[src/rtl/chess_clock_time_ctrl.sv]
// rtl/chess_clock_time_ctrl.sv - chess clock time-control sequencer (presets, countdown, Fischer increment)
module chess_clock_time_ctrl #(
    parameter int CLK_DIV = 100_000_000,
    parameter int TW      = 12,
    parameter int BASE0   = 60,
    parameter int INC0    = 0,
    parameter int BASE1   = 180,
    parameter int INC1    = 2,
    parameter int BASE2   = 300,
    parameter int INC2    = 3,
    parameter int BASE3   = 600,
    parameter int INC3    = 5
) (
    input  logic          i_clk,
    input  logic          i_rst_n,
    input  logic          i_restart,
    input  logic          i_mode_next,
    input  logic          i_player_a_stop,
    input  logic          i_player_b_stop,
    output logic [TW-1:0] o_player_a_time,
    output logic [TW-1:0] o_player_b_time,
    output logic          o_player_a_zero,
    output logic          o_player_b_zero,
    output logic [1:0]    o_mode,
    output logic          o_running
);

    localparam int PW = $clog2(CLK_DIV);
    localparam logic [PW-1:0] PRE_LAST = PW'(CLK_DIV - 1);

    typedef enum logic [1:0] {S_READY, S_PLAY, S_OVER} state_t;

    state_t          state_q, state_d;
    logic [1:0]      mode_q, mode_d, mode_inc;
    logic [TW-1:0]   time_a_q, time_a_d, time_b_q, time_b_d;
    logic [PW-1:0]   pre_q, pre_d;
    logic            run_a_q, run_b_q;
    logic            run_a, run_b, turn_to_b, turn_to_a, counting;
    logic [TW:0]     sum_a, sum_b;

    function automatic logic [TW-1:0] base_of(input logic [1:0] m);
        logic [TW-1:0] b;
        b = TW'(BASE0);
        case (m)
            2'd1:    b = TW'(BASE1);
            2'd2:    b = TW'(BASE2);
            2'd3:    b = TW'(BASE3);
            default: b = TW'(BASE0);
        endcase
        return b;
    endfunction

    function automatic logic [TW-1:0] inc_of(input logic [1:0] m);
        logic [TW-1:0] v;
        v = TW'(INC0);
        case (m)
            2'd1:    v = TW'(INC1);
            2'd2:    v = TW'(INC2);
            2'd3:    v = TW'(INC3);
            default: v = TW'(INC0);
        endcase
        return v;
    endfunction

    assign run_a     = ~i_player_a_stop;
    assign run_b     = ~i_player_b_stop;
    // A turn change is the previous runner stopping while the other starts in the same cycle
    assign turn_to_b = run_a_q & run_b & ~run_a;
    assign turn_to_a = run_b_q & run_a & ~run_b;
    assign mode_inc  = mode_q + 2'd1;
    assign sum_a     = {1'b0, time_a_q} + {1'b0, inc_of(mode_q)};
    assign sum_b     = {1'b0, time_b_q} + {1'b0, inc_of(mode_q)};

    always_comb begin
        state_d  = state_q;
        mode_d   = mode_q;
        time_a_d = time_a_q;
        time_b_d = time_b_q;
        pre_d    = pre_q;
        counting = 1'b0;

        if (i_restart) begin
            state_d  = S_READY;
            time_a_d = base_of(mode_q);
            time_b_d = base_of(mode_q);
            pre_d    = '0;
        end else begin
            case (state_q)
                S_READY: begin
                    if (i_mode_next) begin
                        mode_d   = mode_inc;
                        time_a_d = base_of(mode_inc);
                        time_b_d = base_of(mode_inc);
                    end else if (run_a | run_b) begin
                        state_d  = S_PLAY;
                        counting = 1'b1;
                    end
                end
                S_PLAY:  counting = 1'b1;
                default: ;
            endcase
        end

        if (counting) begin
            if (turn_to_b) begin
                time_a_d = sum_a[TW] ? {TW{1'b1}} : sum_a[TW-1:0];
                pre_d    = '0;
            end else if (turn_to_a) begin
                time_b_d = sum_b[TW] ? {TW{1'b1}} : sum_b[TW-1:0];
                pre_d    = '0;
            end else if (run_a ^ run_b) begin
                if (pre_q == PRE_LAST) begin
                    pre_d = '0;
                    if (run_a && time_a_q != '0) time_a_d = time_a_q - 1'b1;
                    if (run_b && time_b_q != '0) time_b_d = time_b_q - 1'b1;
                end else begin
                    pre_d = pre_q + 1'b1;
                end
            end
            if (time_a_d == '0 || time_b_d == '0) state_d = S_OVER;
        end
    end

    always_ff @(posedge i_clk) begin
        if (!i_rst_n) begin
            state_q  <= S_READY;
            mode_q   <= 2'd0;
            time_a_q <= TW'(BASE0);
            time_b_q <= TW'(BASE0);
            pre_q    <= '0;
            run_a_q  <= 1'b0;
            run_b_q  <= 1'b0;
        end else begin
            state_q  <= state_d;
            mode_q   <= mode_d;
            time_a_q <= time_a_d;
            time_b_q <= time_b_d;
            pre_q    <= pre_d;
            run_a_q  <= run_a;
            run_b_q  <= run_b;
        end
    end

    assign o_player_a_time = time_a_q;
    assign o_player_b_time = time_b_q;
    assign o_player_a_zero = (time_a_q == '0);
    assign o_player_b_zero = (time_b_q == '0);
    assign o_mode          = mode_q;
    assign o_running       = (state_q == S_PLAY) && (run_a ^ run_b);

endmodule

[config.mk]
export PLATFORM = asap7
export DESIGN_NAME = chess_clock_time_ctrl
export DESIGN_NICKNAME = d
export VERILOG_FILES = /design/src/rtl/chess_clock_time_ctrl.sv
export SDC_FILE = /design/constraint.sdc
export NUM_CORES = 1
export LEC_CHECK = 0
export BUFFER_PORTS_ARGS = -buffer_cell BUFx4_ASAP7_75t_R
export CELL_PAD_IN_SITES_DETAIL_PLACEMENT = 1
export CELL_PAD_IN_SITES_GLOBAL_PLACEMENT = 1
export CORE_ASPECT_RATIO = 1.5
export CORE_MARGIN = 3
export CORE_UTILIZATION = 32
export CORNER = BC
export CTS_CLUSTER_SIZE = 12
export DETAILED_ROUTE_END_ITERATION = 7
export PLACE_DENSITY = 0.67
export SLEW_MARGIN = 10
export SYNTH_ARGS = -nofsm -noshare
export SYNTH_HDL_FRONTEND = slang
export SYNTH_SLANG_ARGS = --single-unit
[constraint.sdc]
# times in ps, capacitances in fF
create_clock -name i_clk -period 290 [get_ports i_clk]
set_input_delay 14.5 -clock i_clk [delete_from_list [all_inputs] [get_ports i_clk]]
set_output_delay 14.5 -clock i_clk [all_outputs]
set_load 2 [all_outputs]
==> flow_summary.toml, run 1 <==
[status]
status = "finished, violations left"
violations = "negative setup slack"

[power]
p_per_area_mw_per_mm2 = 9124
ir_drop_v = 0.003771
p_int_uw = 578.4
p_seq_frac = 0.376
clkPwrFrac = 0.354
leakagePower_uw = 0.06913
p_sw_frac = 0.3108
p_sw_uw = 260.8
power_frac_comb = 0.271

[critical_path]
worstPathArrival_ps = 333
cp.required_ps = 332
crit_path_end_kind = "flip-flop"
worstSetupStartpointType = "flip-flop"
r2r_cells = 9
path_class = "reg -> reg"
ff2ff_setup_slack_ps = -0.7
crit_fanout = 6
worstReg2RegStart = "o_player_b_time[1]"
reg2reg_to = "state_q[1]"

[grt]
first_global_vias = 6690
overflow = 0
grt_start_max_net_pins = 40
grt_first_pass_wirelength_mm = 3.650
grt_usage = 0.06258

[sta]
relSlewSlack = 0.7541
worst_slack_ps = -0.7031
worstMarginPinSlew_ps = 78.70
post-route-period-util = 1.002
fin_crit_ps = 290.7
rsz0062_at_grt = "true"
hold_viol = 0
drv_slew = 0
clock_skew_ps = 3.772
fmax_ghz = 3.440
setup_viol = 1

[layout]
syn2layout_area_growth_pct = 21.35
drive_gt1_frac = 0.4422
fin_area_um2 = 91.99
diodes = 0
fillers = 1511
layout_commonest_cell = "BUFx3"
mostFrequentLayoutCells = "BUFx3 (103), INVx1 (69), DFFHQNx1 (54)"
ff_latch_area_um2 = 16.66
nets = 781
multi_input_area_um2 = 52.69

[clock_network]
clockBufferDepth = 2
insertion_delay_ps = 49
clock-root-buffer = "BUFx4"
htree_levels = 3
cts_buffers = 9
cts_tree = "done"
clkTransAtPathRegs_ps = 19
cts_sinks = 57

[yosys]
ys_ff_latch = 57
synth_ff_type = "DFFHQNx1"
netlist-cell-type-count = 42
synth_area_um2 = 75.80
post_synth_inst_count = 666
syn_area_per_cell_um2 = 0.1138
synth_warnings = 1
ys_async_sr_fraction = 0
yosysSeqAreaShare = 0.2193
synth_fp_nets = 674

[detailed_routing]
drc = 0
wl_per_cell_um = 2.636
drt_first_pass_iters = 3
drt_iter0_drc = 145
antenna_left = 0
via_per_inst = 7.398
drt_wl_total_mm = 2.409
vias = 6762

[hold_path]
holdCritStartpoint = "i_rst_n"
min_to = "o_mode[0]"
hold_path_depth = 2
min_path_type = "in -> reg"

[place]
detailed_place_hpwl_mm = 1.887
post-place-ws_ps = -12.95
dpl_cell_area_um2 = 88.79
port_buffers = 34
place_congestion = 0.5720

[die]
initial_core_util = 0.3295
die_w_um = 18.57
dieArea_um2 = 461.3
fp.dieH_um = 24.85
coreArea_um2 = 230.0
row_count = 68
pin_count = 35

[job]
drv_cap = 0
==> registers in the layout, indices dropped and copies added, names as in the netlist <==
name,count
o_mode,2
run_b_q,1
o_player_b_time,12
run_a_q,1
o_player_a_time,12
state_q,2
pre_q,27
==> synth_stat cells, types with 4 or more instances <==
cell type   n  area, um2
AND2x2     30      2.624
AND3x1     41      3.587
AND4x1     16      1.633
AND5x1      7     0.8165
AO21x1     45      3.937
AO221x1     7      1.021
AO32x1     14      1.633
AOI211x1    4     0.6998
AOI21x1    11      1.283
BUFx2      40      2.916
BUFx3       9     0.7873
DFFHQNx1   57      16.62
INVx1      69      3.018
NAND2x1    35      3.062
NOR2x1     32      2.799
NOR3x1      5     0.8019
OA211x2    30      3.499
OA21x2     41      4.184
OAI21x1    14      1.633
OR2x2      26      2.274
OR3x1      43      3.762
OR4x1      26      2.654
OR5x1       9      1.050
XNOR2x2    26      4.170
XOR2x2      4     0.6415
==> worst max-delay path by stage <==
| stage | startpoint | end | cells past startpoint |
|---|---|---|---|
| final | o_player_b_time[1] | state_q[1] | 9 |
| after global routing | o_player_b_time[1] | state_q[1] | 9 |
| after CTS | o_mode[1] | state_q[1] | 11 |
| after detailed placement | o_mode[1] | state_q[1] | 11 |
| after global placement | o_mode[1] | state_q[1] | 11 |
| after floorplan | o_mode[1] | state_q[1] | 12 |
==> timing repair <==
item,CTS,global route
gates cloned,0,0
setup buffers,1,8
hold buffers,1,0
pin swaps,5,12
endpoints found under the setup margin,4,5
resized for setup,5,2
hold endpoints to repair,1,0
==> area by class of cell <==
cell class                      count  area share
Clock buffer                       12     0.01854
Clock inverter                      4    0.003963
Inverter                           69     0.03281
Multi-Input combinational cell    491      0.5728
Sequential cell                    57      0.1812
Tap cell                          136     0.04311
Timing Repair Buffer              145      0.1476
==> logic make-up (layout without fill, tap and decap cells) <==
kind of cell             count (synthesis)  after routing  share of synthesized area
AND/OR/NAND/NOR                        278            278                     0.3510
AO/OA/AOI/OAI                          179            179                     0.2681
flip-flops                              57             57                     0.2193
buffers and inverters                  118            230                    0.08867
XOR/XNOR                                31             31                    0.06578
adder cells (fa/ha/maj)                  3              3                   0.007117
==> power groups by stage <==
stage | combinational, uW | clock (uW) | sequential, uW
6_report | 227 | 297 | 315
5_1_grt | 235 | 308 | 315
4_1_cts | 226 | 299 | 315
3_5_place_dp | 225 | 0 | 326
3_3_place_gp | 223 | 0 | 326
2_1_floorplan | 172 | 0 | 324
==> per-layer routing <==
layer	vias up	share of wire	wire, um	global-route usage
M1	2597	-	-	-
M2	3802	0.33	798	0.1130
M3	314	0.58	1400	0.1539
M4	49	0.053	128	0.01167
M5	0	0.034	81	0.01828
M6	0	0	0	0
M7	-	0	0	0
==> critical path: stages (launching register included) <==
cell	delay, ps
DFFHQNx2	53
AND5x2	35
AND5x1	35
AND3x2	26
OR5x1	18
OA211x2	21
OA21x2	17
AND5x2	29
AO33x2	24
AO32x1	19
==> stage by stage <==
stage                       util  total power [uW]  setup TNS, ps  hold WS (ps)  std cells
after CTS                 0.3960             839.8         -1.819         3.677        906
final                     0.3999             839.3        -0.7031         1.585        914
after floorplan                -             495.8         -28.99         23.65        666
after global routing      0.3999             859.2         -15.19        0.3261        914
after detailed placement  0.3860             550.5         -27.80         48.61        888
after global placement    0.3860             548.6         -19.33         48.39        888
Note: power is estimated with default switching activity, not from simulation.
==> inputs of run 2 (changes only) <==
Settings changed: BUFFER_PORTS_ARGS -buffer_cell BUFx4_ASAP7_75t_R to not set, CTS_CLUSTER_DIAMETER set to 15, DONT_BUFFER_PORTS set to 1, PLACE_DENSITY 0.67 to 0.65.
==> run 2 against run 1 <==
The run still ends with negative setup slack unresolved. Critical path depth rose by 3. Maximum frequency fell by 2.3%. Sequential power barely moved. Wire length fell by 2.2%. Final cell count fell by 2.4%. Non-clock buffer count fell by 22. Largest cell class unchanged.
==> flow_summary.toml, run 2 (same netlist as run 1, synthesis figures left out) <==
[hold_path]
hold_path_depth = 3
min_to = "pre_q[1]"
holdCritStartpoint = "i_restart"
min_path_type = "in -> reg"

[die]
row_count = 68
coreArea_um2 = 230.0
dieArea_um2 = 461.3
initial_core_util = 0.3295
fp.dieH_um = 24.85
pin_count = 35
die_w_um = 18.57

[grt]
grt_first_pass_wirelength_mm = 3.567
grt_start_max_net_pins = 40
first_global_vias = 6505
overflow = 0
grt_usage = 0.06087

[clock_network]
cts_tree = "done"
clock-root-buffer = "BUFx4"
cts_sinks = 57
clockBufferDepth = 2
htree_levels = 3
cts_buffers = 9
clkTransAtPathRegs_ps = 17
insertion_delay_ps = 48

[layout]
drive_gt1_frac = 0.4167
nets = 759
layout_commonest_cell = "BUFx3"
mostFrequentLayoutCells = "BUFx3 (106), INVx1 (69), DFFHQNx1 (57)"
largest_reg_flops = 27
multi_input_area_um2 = 52.47
ff_latch_area_um2 = 16.62
stdcell_count = 892
diodes = 0
fillers = 1496
regMostFlops = "pre_q"
syn2layout_area_growth_pct = 17.37

[critical_path]
ff2ff_setup_slack_ps = -8
path_class = "reg -> reg"
worstSetupStartpointType = "flip-flop"
reg2reg_to = "state_q[1]"
worstPathArrival_ps = 343
r2r_cells = 12
critical-path-top-delay-family = "compound AO/OA/AOI/OAI gates"
cp_slowest_cell = "DFFHQNx1"
cpPeakStageDelay_ps = 46
worstReg2RegStart = "o_mode[1]"
cp_num_buf_inv = 2
crit_fanout = 7
crit_path_end_kind = "flip-flop"
worstPathCellList = "BUFx6f -> OR2x2 -> FAx1 -> INVx1 -> MAJx2 -> OR4x1 -> XNOR2x2 -> OA211x2 -> OA22x2 -> AO21x1 -> AO33x2 -> AO32x1"
cp.required_ps = 336

[sta]
hold_viol = 0
relSlewSlack = 0.6438
rsz0062_at_grt = "true"
worstMarginPinSlew_ps = 114.0
worst_slack_ps = -7.692
drv_slew = 0
fmax_ghz = 3.359
clock_skew_ps = 3.018
post-route-period-util = 1.027
fin_crit_ps = 297.7
setup_viol = 2

[detailed_routing]
drt_iter0_drc = 146
drc = 0
vias = 6609
wl_per_cell_um = 2.640
drt_first_pass_iters = 4
antenna_left = 0
via_per_inst = 7.409
drt_wl_total_mm = 2.355

[place]
detailed_place_hpwl_mm = 1.851
post-place-ws_ps = -13.23
place_congestion = 0.5738
port_buffers = 0
post-place-cells = 866

[power]
p_per_area_mw_per_mm2 = 8798
leakagePower_uw = 0.06625
ir_drop_v = 0.002269

[status]
violations = "negative setup slack"
status = "finished, violations left"

[job]
drv_cap = 0
==> run 2: cell count changes in the layout (fill, tap and decap cells not counted), sizes merged <==
cell and delta:
BUF -19, INV -3
==> run 2: report_power, final <==
part	switching, uW	internal (uW)
logic	112	103
registers	7.28	307
clock network	121	132
total	240	543
==> run 2: worst max path at each step <==
stage	end	startpoint	cells after the start	slack [ps]
final	state_q[1]	o_mode[1]	12	-8
after global routing	state_q[1]	o_mode[1]	12	-14
after CTS	state_q[1]	o_mode[1]	12	-8
after detailed placement	state_q[1]	o_mode[1]	12	-13
after global placement	state_q[1]	o_mode[1]	12	-11
after floorplan	state_q[1]	o_mode[1]	12	-15
==> run 2: worst min-delay path, cell delays in order <==
cell and delay (ps):
BUFx2 16, NOR2x1 17, AND3x1 14
==> run 2: layer usage <==
layer	GRT usage	vias to the layer above	wire, um
M1	-	2553	-
M2	0.1070	3714	757
M3	0.1513	289	1381
M4	0.01438	51	157
M5	0.01597	2	59
M6	0	0	0
M7	0	-	0
==> run 2: layout make-up <==
class                           count  share of cell area
Multi-Input combinational cell    491              0.5898
Sequential cell                    57              0.1868
Timing Repair Buffer              123              0.1255
Tap cell                          136             0.04458
Inverter                           69             0.03392
Clock buffer                       15             0.01852
Clock inverter                      1           0.0008194
==> run 2: what timing repair did <==
item / in CTS / in global routing
setup buffers: 0 / 2
hold buffers: 8 / 0
endpoints found under the setup margin: 3 / 4
resized for setup: 0 / 0
endpoints found under the hold margin: 46 / 0
pin swaps: 5 / 5
==> run 2: metrics by stage <==
stage	utilization	total power, uW	TNS [ps]	hold slack, ps	area, um2
2_1_floorplan	-	495.8	-28.99	23.65	75.89
3_3_place_gp	0.3760	530.5	-14.50	20.71	86.49
3_5_place_dp	0.3760	532.2	-21.62	20.74	86.49
4_1_cts	0.3860	782.3	-9.249	1.581	88.79
5_1_grt	0.3868	801.4	-25.12	2.310	88.97
6_report	0.3868	782.7	-7.870	3.916	88.97
==> inputs of run 3 (changes only) <==
Settings changed: CORE_UTILIZATION 32 to 41, PLACE_DENSITY 0.65 to 0.78.
==> run 3 against run 2 <==
The flow still finishes with violations (negative setup slack). Final area is essentially flat. Sequential cell count stayed put. Non-clock buffer count is 1 lower. Utilization rose by 11 points. Final cell count is 1.9% lower.
==> flow_summary.toml, run 3 (same netlist as run 1, synthesis figures left out) <==
[sta]
setup_viol = 2
fin_crit_ps = 294.0
relSlewSlack = 0.6603
post-route-period-util = 1.014
fmax_ghz = 3.401
rsz0062_at_grt = "true"
hold_viol = 0
finalSetupTns_ps = -5.248
fin_hold_ws_ps = 2.417
clock_skew_ps = 3.792
drv_slew = 0
worst_slack_ps = -4.032
worstMarginPinSlew_ps = 108.7

[grt]
grt_first_pass_wirelength_mm = 3.492
first_global_vias = 6498
overflow = 0
grt_start_max_net_pins = 40
grt_usage = 0.06940

[layout]
largest_reg_flops = 27
fin_area_um2 = 88.89
syn2layout_area_growth_pct = 17.27
regMostFlops = "pre_q"
mostFrequentLayoutCells = "BUFx3 (107), INVx1 (69), DFFHQNx1 (56)"
nets = 758
drive_gt1_frac = 0.4199
diodes = 0
layout_commonest_cell = "BUFx3"
stdcell_count = 875

[critical_path]
worstReg2RegStart = "o_player_b_time[1]"
critPathCapture = "state_q[1]"
worstSetupStartpointType = "flip-flop"
reg2reg_to = "state_q[1]"
ff2ff_setup_slack_ps = -4
cp.required_ps = 335
r2r_cells = 10
crit_path_start = "o_player_b_time[1]"
crit_path_end_kind = "flip-flop"
worstPathArrival_ps = 339
crit_fanout = 6
path_class = "reg -> reg"

[place]
port_buffers = 0
detailed_place_hpwl_mm = 1.793
post-place-cells = 844
place_congestion = 0.6223
dpl_cell_area_um2 = 85.32

[die]
coreArea_um2 = 179.3
die_w_um = 17.10
dieArea_um2 = 387.4
row_count = 60
pin_count = 35
initial_core_util = 0.4227
fp.dieH_um = 22.65

[clock_network]
clockBufferDepth = 2
cts_buffers = 9
insertion_delay_ps = 48
cts_tree = "done"
clkTransAtPathRegs_ps = 16
htree_levels = 3
cts_sinks = 57
clock-root-buffer = "BUFx4"

[detailed_routing]
drt_iter0_drc = 94
drt_wl_total_mm = 2.300
drt_first_pass_iters = 4
drc = 0
wl_m2_um = 699
wl_per_cell_um = 2.629
vias = 6731
routed-wl-m3_mm = 1.364
dr_wl_m4_um = 159
via_per_inst = 7.693
antenna_left = 0

[power]
power.total_uw = 832.5
p_per_area_mw_per_mm2 = 9365
ir_drop_v = 0.006181
leakagePower_uw = 0.06650

[status]
violations = "negative setup slack"
status = "finished, violations left"

[hold_path]
min_path_type = "in -> reg"

[job]
drv_cap = 0
run 3: worst min path at each step:
stage	from	to	slack (ps)	depth (start not counted)
floorplan	i_rst_n	o_player_a_time[7]	24	2
global placement	i_rst_n	o_mode[0]	21	1
detailed placement	i_rst_n	o_mode[0]	21	1
CTS	i_restart	pre_q[3]	2	4
global route	i_restart	pre_q[3]	2	4
finish	i_restart	pre_q[3]	2	4
run 3: power breakdown:
| part | switching (uW) | total [uW] | internal [uW] |
|---|---|---|---|
| registers | 7.90 | 315 | 307 |
| logic | 111 | 212 | 101 |
| clock network | 127 | 306 | 179 |
| total | 245 | 832 | 587 |
run 3: layer usage:
metal | vias up | GRT usage | part of all wire
M2 | 3760 | 0.1170 | 0.30
M5 | 0 | 0.01940 | 0.033
M6 | 0 | 0 | 0
M7 | - | 0 | 0
M4 | 67 | 0.01483 | 0.069
M1 | 2550 | - | -
M3 | 354 | 0.1776 | 0.59
run 3: worst max-delay path: stages, from the launching register on:
cell and delay (ps):
DFFHQNx1 53, AND5x2 36, AND5x1 36, AND3x1 25, OR4x1 23, BUFx3 17
OAI21x1 7, AO22x1 23, AND4x1 16, AO33x2 32, AO32x1 23
run 3: timing repair:
| item | in CTS | in global routing |
|---|---|---|
| resized for setup | 1 | 2 |
| pin swaps | 4 | 5 |
| hold buffers | 9 | 0 |
| endpoints found under the setup margin | 3 | 5 |
| setup buffers | 1 | 5 |
| endpoints found under the hold margin | 46 | 0 |
run 3: cell type report:
type                       instances  area [um2]
clock buffer                      14       1.968
clock inverter                     2      0.1750
multi-input combinational        491       52.71
fill                            1275       90.44
tap                              120       3.499
timing repair buffer             122       10.89
sequential                        57       16.64
inverter                          69       3.018
run 3: metrics by stage:
| stage | utilization | setup slack [ps] |
|---|---|---|
| after global routing | 0.4957 | -8.987 |
| after detailed placement | 0.4758 | -6.476 |
| after floorplan | - | -15.33 |
| after CTS | 0.4928 | -2.296 |
| after global placement | 0.4758 | -2.409 |
| final | 0.4957 | -4.032 |
